[config.mk]
export PLATFORM = ihp-sg13g2
export DESIGN_NAME = gpia_port_in
export DESIGN_NICKNAME = d
export VERILOG_FILES = /design/src/rtl/gpia_pkg.sv /design/src/rtl/gpia_sync.sv /design/src/rtl/gpia_port_in.sv
export SDC_FILE = /design/constraint.sdc
export NUM_CORES = 1
export LEC_CHECK = 0
export ABC_AREA = 0
export BUFFER_PORTS_ARGS = -buffer_cell sg13g2_buf_1
export CAP_MARGIN = 15
export CELL_PAD_IN_SITES_DETAIL_PLACEMENT = 0
export CELL_PAD_IN_SITES_GLOBAL_PLACEMENT = 1
export CORE_ASPECT_RATIO = 0.9
export CORE_MARGIN = 20
export CORE_UTILIZATION = 32
export CTS_CLUSTER_SIZE = 4
export DETAILED_ROUTE_END_ITERATION = 8
export PLACE_DENSITY = 0.73
export SETUP_SLACK_MARGIN = 0.4
export SLEW_MARGIN = 5
export SYNTH_ARGS = -nofsm -noshare
export SYNTH_HDL_FRONTEND = slang
export SYNTH_SLANG_ARGS = --single-unit
[constraint.sdc]
create_clock -name clk_i -period 0.8 [get_ports clk_i]
set_input_delay 0.16 -clock clk_i [delete_from_list [all_inputs] [get_ports clk_i]]
set_output_delay 0.16 -clock clk_i [all_outputs]
set_load 0.05 [all_outputs]
[src/rtl/gpia_pkg.sv]
// Shared definitions for the GPIA port blocks: register select encodings,
// synchronizer depth bounds and arm counter sizing.
package gpia_pkg;

    localparam logic ADR_DATA = 1'b0;
    localparam logic ADR_PEND = 1'b1;

    localparam int SYNC_STAGES_MIN = 2;
    localparam int SYNC_STAGES_MAX = 4;

    // Wide enough to hold SYNC_STAGES_MAX + 1.
    localparam int ARM_W = 3;

    function automatic logic sync_stages_legal(input int stages);
        return (stages >= SYNC_STAGES_MIN) && (stages <= SYNC_STAGES_MAX);
    endfunction

endpackage

[src/rtl/gpia_sync.sv]
// Multi-flop synchronizer bringing asynchronous pin samples into the clk_i
// domain; all bits share the same depth.
module gpia_sync
    import gpia_pkg::*;
#(
    parameter int WIDTH       = 16,
    parameter int SYNC_STAGES = 2
) (
    input  logic             clk_i,
    input  logic             reset_i,
    input  logic [WIDTH-1:0] async_i,
    output logic [WIDTH-1:0] sync_o
);

    if (!sync_stages_legal(SYNC_STAGES)) begin : g_bad_stages
        $error("gpia_sync: SYNC_STAGES out of range");
    end

    logic [WIDTH-1:0] stage_q [SYNC_STAGES];

    always_ff @(posedge clk_i) begin
        if (reset_i) begin
            for (int i = 0; i < SYNC_STAGES; i++) begin
                stage_q[i] <= '0;
            end
        end else begin
            stage_q[0] <= async_i;
            for (int i = 1; i < SYNC_STAGES; i++) begin
                stage_q[i] <= stage_q[i-1];
            end
        end
    end

    assign sync_o = stage_q[SYNC_STAGES-1];

endmodule

[src/rtl/gpia_port_in.sv]
// GPIA input port: synchronized pin readback, edge-pending register and
// interrupt. Edge/interrupt logic is built only with GPIA_PORT_IN_IRQ_EN.
module gpia_port_in
    import gpia_pkg::*;
#(
    parameter int WIDTH       = 16,
    parameter int SYNC_STAGES = 2
) (
    input  logic             clk_i,
    input  logic             reset_i,
    input  logic [WIDTH-1:0] inp_i,
    input  logic [WIDTH-1:0] out_i,
    input  logic [WIDTH-1:0] ddr_i,
    input  logic             stb_i,
    input  logic             we_i,
    input  logic             adr_i,
    input  logic [WIDTH-1:0] dat_i,
    input  logic [WIDTH-1:0] ien_i,
    output logic [WIDTH-1:0] dat_o,
    output logic             ack_o,
    output logic             irq_o
);

    // Bus handshake: a cycle is accepted on the edge where stb_i=1 and
    // ack_o=0; ack_o is then high for exactly one cycle, so a held stb_i
    // yields one transfer every other cycle.
    logic             bus_take;
    logic             rd_en;
    logic             wr_pend;
    logic [WIDTH-1:0] sync;
    logic [WIDTH-1:0] rb;
    logic [WIDTH-1:0] pend_view;

    gpia_sync #(
        .WIDTH       (WIDTH),
        .SYNC_STAGES (SYNC_STAGES)
    ) u_sync (
        .clk_i   (clk_i),
        .reset_i (reset_i),
        .async_i (inp_i),
        .sync_o  (sync)
    );

    assign bus_take = stb_i && !ack_o;
    assign rd_en    = bus_take && !we_i;
    assign wr_pend  = bus_take && we_i && (adr_i == ADR_PEND);
    assign rb       = (ddr_i & out_i) | (~ddr_i & sync);

`ifdef GPIA_PORT_IN_IRQ_EN
    localparam logic [ARM_W-1:0] ARM_LOAD = ARM_W'(SYNC_STAGES + 1);

    logic [WIDTH-1:0] prev;
    logic [WIDTH-1:0] pend;
    logic [ARM_W-1:0] arm_cnt;
    logic [WIDTH-1:0] edge_set;
    logic [WIDTH-1:0] pend_clr;

    // Edges are ignored until the synchronizer has flushed its reset zeros.
    assign edge_set = (sync ^ prev) & ~ddr_i & {WIDTH{arm_cnt == '0}};
    assign pend_clr = wr_pend ? dat_i : '0;

    always_ff @(posedge clk_i) begin
        if (reset_i) begin
            prev    <= '0;
            pend    <= '0;
            arm_cnt <= ARM_LOAD;
        end else begin
            prev <= sync;
            pend <= (pend & ~pend_clr) | edge_set;
            if (arm_cnt != '0) begin
                arm_cnt <= arm_cnt - 1'b1;
            end
        end
    end

    assign pend_view = pend;
    assign irq_o     = |(pend & ien_i);
`else
    logic unused_irq_inputs;

    assign unused_irq_inputs = ^{ien_i, dat_i, wr_pend};
    assign pend_view         = '0;
    assign irq_o             = 1'b0;
`endif

    always_ff @(posedge clk_i) begin
        if (reset_i) begin
            ack_o <= 1'b0;
            dat_o <= '0;
        end else begin
            ack_o <= bus_take;
            if (rd_en) begin
                dat_o <= (adr_i == ADR_DATA) ? rb : pend_view;
            end else begin
                dat_o <= '0;
            end
        end
    end

endmodule

==> results.md, run 1 <==
* Outcome: finished clean
* Pwr Total at between 4 and 5 mW
* Placement Cell Area at 4270 um^2
* Crit path buf inv count at 1
* Initial Utilization at 0.344
* Clock transition at path regs at 0.05 ns
* Pre-CTS setup slack at -0.0316 ns
* Worst EP required at 0.64 ns
* Clk Latency, worst-skew pair at roughly 0.23 ns
* Combinational family with the most area after synthesis: simple AND/OR/NAND/NOR gates
* N_taps at 0
* Cells after Synth at ~130
* Max rail drop VDD at approximately 7300 uV
* CTS tree: built
* Placeable Area at 9750 um^2
* Yosys warns at 1
* Worst Path Max Fanout at 2
* Cell Count, Final, Fillers Out at 265
* Largest net degree at the start of global routing at 9
* Via count at approximately 1100
* Slack of the worst reg-to-reg path at roughly 0.12 ns
* Final setup fails at 0
* Fin nets at between 300 and 400
* Crit path launch type: flip-flop
* Metal4 wire len at roughly 33 um
* Share of layout cells above drive strength 1 at 0.219
* Post-synthesis instance area at around 3400 um^2
* Input/output buffers at between 60 and 70
* Commonest cells after routing, fill and taps aside: 58 x buf_1, 49 x tiehi, 32 x dfrbpq_1
* #FFs+latches synth at 49
* Final Hold Violating Endpoints at 0
* RSZ-0062 raised after global routing: true
* CP cell instances: buf_8
* Setup crit start: ack_o
* Hold crit path type: in2reg
* Max-cap violations at 0
* Critical Path AT at 0.52 ns
* Routed wire length at 5390 um
* Syn-to-layout area delta at 43.9%
* Final Max Tran Viols at 0
* Most common cell after layout, fill and taps aside: buf_1
* Simple-gate share of the synthesized area at 0.165
* FF/Latch Area at 2430 um^2
* Residual DRC at 0
* H-Tree Depth at 3
* XOR/XNOR share of the synthesized area at 0
* Max Buffers Root-to-Sink at 2
* Ant. Diodes at 0
* First-pass GRT wire length at approximately 8000 um
* Clock skew at approximately 0.0076 ns
* Worst hold path depth at 2
* Worst reg2reg path endpoint: dat_o[3]
* Setup TNS at 0 ns
* First-pass iteration count of the detailed router at 4
* Initial antenna violation count at 0
* CP max stage delay at ~0.21 ns
* Final Wtd Congestion at slightly below 0.5
* DRT iter0 DRCs at 38
* Vias per cell at 4.29
* CTS Sinks at a little under 50
* Multi-input gate area at ~860 um^2
* Post-Place Cells at ~250
* Fin area at roughly 4800 um^2
* Final core utilization at 0.494
* Fillers at roughly 550
* Reg2reg start: ack_o
* Routed len/inst at around 20 um
* CTS Root Cell: buf_4
* Num CTS Buffers at 9
* Seq/Total Area, Yosys at 0.716
* Metal2 WL at 3190 um
* Yosys cell types at 11
* Slew HR at 0.939
* Die Width at between 100 and 150 um
* Leakage at 341 nW
* Worst setup EP type: output port
* Max Freq at approximately 1.5 GHz
* Post-synthesis mux area share at 0.0866
* Hold WS at between 0.07 and 0.08 ns
* Grt ovf at 0
* Routed Antenna Nets at 0
* Worst-margin pin slew at 0.154 ns
* Vias in the first global route at 1294
* Worst Min Path Start: inp_i[0]
* Critical path class: reg2out
* Compound-gate portion of the synthesized area at 0
* Hold Crit Endpoint: u_sync.stage_q[0][0]
* Slowest-stage cell, CP: dfrbpq_2
* Final worst slack at about 0.12 ns
* Post-detail-place hpwl at 4550 um
* Tmin final at 0.683 ns
* Die area at around 20000 um^2
* Final Cycle Share at 0.854
* Metal3 WL at between 2000 and 2500 um
* Row cnt at 24
* GRT Total Usage at 0.0383
* # IOs at around 100
* Number of max-fanout violations in the final report at 0
* Syn_area_per_cell at between 20 and 30 um^2
* P per Cell Area at between 900 and 1000 nW/um^2
* Worst path top cell family by delay: flip-flops
* Worst reg2reg path depth at 3
* Chip height at 137 um
registers in the layout, indices dropped and copies added, names as in the netlist:
signal          count
u_sync.stage_q     32
dat_o              16
ack_o               1
kinds of logic (layout without fill, tap and decap cells):
| logic type | after synthesis | after routing |
|---|---|---|
| buf+inv | 8 | 99 |
| mux | 16 | 16 |
| simple gates | 51 | 51 |
| other cells | 2 | 50 |
| flops | 49 | 49 |
how the worst max path moves through the flow:
stage	end	cells past startpoint
global route	ack_o	1
detailed placement	u_sync.stage_q[0][28]	5
global placement	dat_o[11]	4
CTS	ack_o	1
floorplan	dat_o[0]	3
finish	ack_o	1
cells in the mapped netlist, drive strengths merged:
master	instances	area, um^2
dfrbpq	49	2400
nor2b	32	290
and4	16	232
mux2	16	290
buf	8	92.5
nor2	2	21.8
and2	1	9.07
tiehi	1	7.26
tielo	1	7.26
where the power goes:
part	internal [mW]	switching, mW
Sequential	3.40	0.0141
Clock	0.441	0.514
Combinational	0.179	0.128
final cells by class:
class                           instances  area share
Clock buffer                            9      0.0271
Clock inverter                          7     0.00790
Multi-Input combinational cell         67       0.179
Sequential cell                        49       0.504
Tie cell                               50      0.0753
Timing Repair Buffer                   83       0.207
what timing repair did:
item / 4_1_cts / 5_1_grt
setup buffers: 0 / 0
pin swaps: 0 / 1
resized for setup: 63 / 4
hold buffers: 0 / 0
gates cloned: 0 / 0
setup endpoints to repair: 57 / 40
layer usage:
layer	part of all wire	global-route usage	up-vias
Metal1	-	-	690
Metal2	0.59	0.102	444
Metal3	0.40	0.0561	2
Metal4	0.0061	0	0
Metal5	0	0	-
Note: power is estimated with default switching activity, not from simulation.
==> run 2, diff against run 1 <==
- PLACE_DENSITY: 0.73 -> 0.75
- SETUP_SLACK_MARGIN: 0.4 -> 0.15
==> run 2 against run 1 <==
Compared with the run above:
- worst hold slack worse by 0.0077 ns
- cell count decreased by 0.75%
- highest routed layer unchanged
- maximum frequency decreased by 0.63%
- global-route usage is 0.14 points higher
- largest cell class unchanged
- critical path depth is the same
- clock skew decreased by 0.0040 ns
==> results.md, run 2 (same netlist as run 1, synthesis figures left out) <==
* Initial Utilization at 0.344 (unchanged)
* Crit path launch type: flip-flop (unchanged)
* Commonest cells after routing, fill and taps aside: 58 x buf_1, 49 x tiehi, 44 x dfrbpq_1 (was 58 x buf_1, 49 x tiehi, 32 x dfrbpq_1)
* CTS Sinks at 49 (unchanged)
* Vias in the first global route at 1268 (was 1294)
* Worst setup EP type: output port (unchanged)
* Regs by FF count: u_sync.stage_q: 32 flops, dat_o: 16 flops, ack_o: 1 flops (unchanged)
* Residual DRC at 0 (unchanged)
* Critical path class: reg2out (unchanged)
* P per Cell Area at 987 nW/um^2 (was 969 nW/um^2)
* Critical Path AT at 0.53 ns (was 0.52 ns)
* N_taps at 0 (unchanged)
* Final Wtd Congestion at 0.492 (about the same)
* Crit path buf inv count at 1 (unchanged)
* Num CTS Buffers at 9 (unchanged)
* Post-Place Cells at 247 (was 249)
* Reg power frac at 0.733 (was 0.730)
* Fillers at 559 (was 554)
* # IOs at 103 (unchanged)
* Initial antenna violation count at 0 (unchanged)
* Leakage at 344 nW (was 341 nW)
* Logic gate share of total power at 0.061 (was 0.066)
* Max Buffers Root-to-Sink at 2 (unchanged)
* Final core utilization at 0.482 (was 0.494)
* Placement Cell Area at 4220 um^2 (was 4270 um^2)
* Multi-input gate area at 844 um^2 (was 862 um^2)
* Cell Count, Final, Fillers Out at 263 (was 265)
* CTS Root Cell: buf_4 (unchanged)
* Syn-to-layout area delta at 40.4% (was 43.9%)
* Worst EP required at 0.64 ns (about the same)
* Die area at 20300 um^2 (unchanged)
* Die Width at 148 um (unchanged)
* Final Hold Violating Endpoints at 0 (unchanged)
* Row cnt at 24 (unchanged)
* Sw power at 0.654 mW (was 0.657 mW)
* Sw Ratio at 0.141 (about the same)
* Input/output buffers at 69 (unchanged)
* DRT iter0 DRCs at 41 (was 38)
* Clk Latency, worst-skew pair at 0.23 ns (about the same)
* H-Tree Depth at 3 (unchanged)
* Clock power share at 0.206 (was 0.204)
* Post-detail-place hpwl at 4560 um (was 4550 um)
* Number of max-fanout violations in the final report at 0 (unchanged)
* Vias per cell at 4.32 (was 4.29)
* Grt ovf at 0 (unchanged)
* Slowest-stage cell, CP: dfrbpq_2 (unchanged)
* Final Max Tran Viols at 0 (unchanged)
* CTS tree: built (unchanged)
* Fin nets at 343 (was 345)
* FF/Latch Area at 2410 um^2 (was 2430 um^2)
* Final worst slack at 0.113 ns (was 0.117 ns)
* RSZ-0062 raised after global routing: true (unchanged)
* Routed Antenna Nets at 0 (unchanged)
* Setup TNS at 0 ns (unchanged)
* GRT Total Usage at 0.0397 (was 0.0383)
* Max rail drop VDD at 13900 uV (was 7260 uV)
* Pre-CTS setup slack at 0.0393 ns (was -0.0316 ns)
* First-pass iteration count of the detailed router at 4 (unchanged)
* Ant. Diodes at 0 (unchanged)
* Final setup fails at 0 (unchanged)
* CP cell instances: buf_8 (unchanged)
* Internal at 3.99 mW (was 4.01 mW)
* Final Cycle Share at 0.859 (was 0.854)
* Clock skew at 0.00362 ns (was 0.00757 ns)
* Hold-fix buffers at CTS at 0 (unchanged)
* Slew HR at 0.938 (was 0.939)
* Clock transition at path regs at 0.05 ns (about the same)
* Largest net degree at the start of global routing at 9 (unchanged)
* Hold crit path type: in2reg (unchanged)
* Share of layout cells above drive strength 1 at 0.148 (was 0.219)
* First-pass GRT wire length at 8290 um (was 8170 um)
* Fin area at 4700 um^2 (was 4820 um^2)
* Worst-margin pin slew at 0.156 ns (was 0.154 ns)
* Via count at 1137 (was 1136)
* Largest Register: u_sync.stage_q (unchanged)
* Routed wire length at 5430 um (was 5390 um)
* Routed len/inst at 20.6 um (was 20.4 um)
* Outcome: finished clean (unchanged)
* Placeable Area at 9750 um^2 (unchanged)
* Most common cell after layout, fill and taps aside: buf_1 (unchanged)
* Max Freq at 1.45 GHz (was 1.46 GHz)
* Max-cap violations at 0 (unchanged)
* Largest register FFs at 32 (unchanged)
* Post-CTS setup buffer count at 0 (unchanged)
* Tmin final at 0.687 ns (was 0.683 ns)
* Chip height at 137 um (unchanged)
* Worst Path Max Fanout at 2 (unchanged)
* CP max stage delay at 0.21 ns (about the same)
* Worst path top cell family by delay: flip-flops (unchanged)
## run 2: changes by cell type in the layout (fill, tap and decap cells not counted)
cell | previous run | this run
buf_2 | 1 | 3
buf_8 | 24 | 20
dfrbpq_1 | 32 | 44
dfrbpq_2 | 17 | 5
nor2b_1 | 27 | 32
nor2b_2 | 5 | 0
## run 2: worst paths after layout
kind / startpoint / end / slack, ns / cells past startpoint
worst max-delay path: ack_o / ack_o / 0.11 / 1
worst min-delay path: inp_i[6] / u_sync.stage_q[0][6] / 0.07 / 2
worst max register to register: ack_o / dat_o[11] / 0.12 / 3
worst min register to register: u_sync.stage_q[0][2] / u_sync.stage_q[0][18] / 0.26 / 1
## run 2: through the flow
step | hold WS, ns | power (mW)
after detailed placement | 0.249 | 3.70
after CTS | 0.0583 | 4.68
after floorplan | 0.245 | 3.61
after global placement | 0.249 | 3.70
after global routing | 0.0401 | 4.82
final | 0.0697 | 4.64
## run 2: layout make-up
class	count	area share
timing repair buffer	81	0.196
multi-input combinational	67	0.179
tie	50	0.0771
clock buffer	9	0.0278
sequential	49	0.512
clock inverter	7	0.00810
## run 2: repair_timing
item	4_1_cts	5_1_grt
endpoints found under the setup margin	32	33
resized for setup	54	3
pin swaps	8	0
## run 2: layer usage
layer | up-vias | track usage | part of all wire | wire (um)
Metal5 | - | 0 | 0 | 0
Metal4 | 0 | 0 | 0.0064 | 35
Metal3 | 6 | 0.0502 | 0.34 | 1870
Metal2 | 445 | 0.116 | 0.65 | 3520
Metal1 | 686 | - | - | -
## run 2: power groups by stage
| stage | Sequential (mW) | Clock [mW] | Combinational [mW] |
|---|---|---|---|
| finish | 3.40 | 0.957 | 0.283 |
| global route | 3.40 | 1.10 | 0.312 |
| CTS | 3.40 | 1.00 | 0.283 |
| detailed placement | 3.44 | 0 | 0.255 |
| global placement | 3.44 | 0 | 0.252 |
| floorplan | 3.46 | 0 | 0.150 |
==> run 3, diff against run 2 <==
- CORE_UTILIZATION: 32 -> 37
- PLACE_DENSITY: 0.75 -> 0.84
==> run 3 against run 2 <==
Compared with the run above:
- critical path depth rose by 2
- largest cell class unchanged
- sequential power barely moved
- clock power fell by 0.8%
- worst setup slack barely moved
- cell count did not move
- worst hold slack improved by 0.0068 ns
- clock skew rose by 0.0018 ns
- via count fell by 4.2%
- clock-buffer cell count did not move
==> results.md, run 3 (same netlist as run 1, synthesis figures left out) <==
* Grt ovf at 0 (unchanged)
* Max Buffers Root-to-Sink at 2 (unchanged)
* CTS Root Cell: buf_4 (unchanged)
* Commonest cells after routing, fill and taps aside: 59 x buf_1, 49 x tiehi, 46 x dfrbpq_1 (was 58 x buf_1, 49 x tiehi, 44 x dfrbpq_1)
* Worst reg2reg path depth at 3 (unchanged)
* Fin nets at 343 (unchanged)
* Post-CTS setup buffer count at 0 (unchanged)
* Chip height at 130 um (was 137 um)
* Critical path class: reg2reg (was reg2out)
* Final Hold Violating Endpoints at 0 (unchanged)
* Regs by FF count: u_sync.stage_q: 32 flops, dat_o: 16 flops, ack_o: 1 flops (unchanged)
* Via count at 1089 (was 1137)
* Tmin final at 0.687 ns (about the same)
* RSZ-0062 raised after global routing: true (unchanged)
* Vias per cell at 4.14 (was 4.32)
* GRT Total Usage at 0.0420 (was 0.0397)
* CTS tree: built (unchanged)
* Slack of the worst reg-to-reg path at 0.11 ns (was 0.12 ns)
* Setup crit end: dat_o[3] (was ack_o)
* First-pass iteration count of the detailed router at 4 (unchanged)
* Residual DRC at 0 (unchanged)
* N_taps at 0 (unchanged)
* Input/output buffers at 69 (unchanged)
* Leakage at 281 nW (was 344 nW)
* Placeable Area at 8680 um^2 (was 9750 um^2)
* Initial Utilization at 0.386 (was 0.344)
* Worst setup EP type: flip-flop (was output port)
* Outcome: finished clean (unchanged)
* Die Width at 140 um (was 148 um)
* Pwr Total at 4.63 mW (was 4.64 mW)
* Largest Register: u_sync.stage_q (unchanged)
* Initial antenna violation count at 0 (unchanged)
* Max Freq at 1.46 GHz (was 1.45 GHz)
* Fin area at 4670 um^2 (was 4700 um^2)
* Vias in the first global route at 1185 (was 1268)
* Final setup fails at 0 (unchanged)
* Worst Path Max Fanout at 7 (was 2)
* Num CTS Buffers at 9 (unchanged)
* Hold-fix buffers at CTS at 0 (unchanged)
* Largest net degree at the start of global routing at 9 (unchanged)
* P per Cell Area at 991 nW/um^2 (was 987 nW/um^2)
* Most common cell after layout, fill and taps aside: buf_1 (unchanged)
* Hold crit path type: in2reg (unchanged)
* Final Cycle Share at 0.859 (about the same)
* Worst reg2reg path endpoint: dat_o[3] (was dat_o[11])
* Worst-margin pin slew at 0.159 ns (was 0.156 ns)
* Routed Antenna Nets at 0 (unchanged)
* Share of layout cells above drive strength 1 at 0.137 (was 0.148)
* Hold WS at 0.0766 ns (was 0.0697 ns)
* Crit path launch type: flip-flop (unchanged)
* DRT iter0 DRCs at 42 (was 41)
* Setup crit start: ack_o (unchanged)
* Clock transition at path regs at 0.05 ns (about the same)
* Max rail drop VDD at 4910 uV (was 13900 uV)
* First-pass GRT wire length at 8110 um (was 8290 um)
* Final Wtd Congestion at 0.492 (about the same)
* Ant. Diodes at 0 (unchanged)
* Row cnt at 23 (was 24)
* Clk Latency, worst-skew pair at 0.23 ns (about the same)
* Routed len/inst at 20.5 um (was 20.6 um)
* Final Max Tran Viols at 0 (unchanged)
* Syn-to-layout area delta at 39.4% (was 40.4%)
* Slew HR at 0.937 (was 0.938)
* Clock skew at 0.00541 ns (was 0.00362 ns)
* Routed wire length at 5380 um (was 5430 um)
* Largest register FFs at 32 (unchanged)
* H-Tree Depth at 3 (unchanged)
* Number of max-fanout violations in the final report at 0 (unchanged)
* Reg2reg start: ack_o (unchanged)
* # IOs at 103 (unchanged)
* Die area at 18300 um^2 (was 20300 um^2)
* Placement Cell Area at 4220 um^2 (about the same)
* Critical Path AT at 0.79 ns (was 0.53 ns)
* Setup TNS at 0 ns (unchanged)
* Post-detail-place hpwl at 4560 um (about the same)
* CTS Sinks at 49 (unchanged)
* Max-cap violations at 0 (unchanged)
* Worst EP required at 0.91 ns (was 0.64 ns)
-- run 3: through the flow --
step / setup slack, ns / utilization / cells
after global placement: 0.0369 / 0.486 / 247
after global routing: 0.0695 / 0.538 / 263
after floorplan: 0.0650 / - / 174
after CTS: 0.0941 / 0.538 / 263
after detailed placement: 0.0229 / 0.486 / 247
final: 0.113 / 0.538 / 263
-- run 3: final cells by class --
cell class | instances | area (um^2)
flip-flops and latches | 49 | 2410
clock buffers | 9 | 131
repair buffers | 81 | 889
clock inverters | 7 | 38.1
multi-input cells | 67 | 844
fillers | 471 | 4010
tie cells | 50 | 363
-- run 3: per-layer routing --
layer   vias up  global-route usage  routed length, um
Metal3        2              0.0525               1830
Metal2      401               0.124               3550
Metal4        0                   0                  2
Metal5        -                   0                  0
Metal1      686                   -                  -
-- run 3: where the power goes --
| part | total, mW | switching [mW] | internal [mW] |
|---|---|---|---|
| Clock | 0.949 | 0.509 | 0.440 |
| Sequential | 3.40 | 0.0142 | 3.39 |
| Combinational | 0.273 | 0.124 | 0.150 |
| Total | 4.63 | 0.646 | 3.98 |
-- run 3: worst min-delay path by stage --
stage / slack [ns] / cells past startpoint / startpoint / endpoint
detailed placement: 0.25 / 1 / u_sync.stage_q[0][15] / u_sync.stage_q[0][31]
CTS: 0.07 / 2 / inp_i[6] / u_sync.stage_q[0][6]
global route: 0.05 / 2 / inp_i[11] / u_sync.stage_q[0][11]
global placement: 0.25 / 1 / u_sync.stage_q[0][7] / u_sync.stage_q[0][23]
floorplan: 0.24 / 1 / u_sync.stage_q[0][15] / u_sync.stage_q[0][31]
finish: 0.08 / 2 / inp_i[6] / u_sync.stage_q[0][6]
-- run 3: worst max-delay path: stages, from the launching register on --
cell      delay, ns
dfrbpq_2       0.20
nor2_2         0.08
buf_2          0.12
and4_1         0.16
-- run 3: timing repair --
| item | in CTS | in global routing |
|---|---|---|
| resized for setup | 51 | 2 |
| endpoints found under the setup margin | 32 | 32 |
| pin swaps | 0 | 0 |
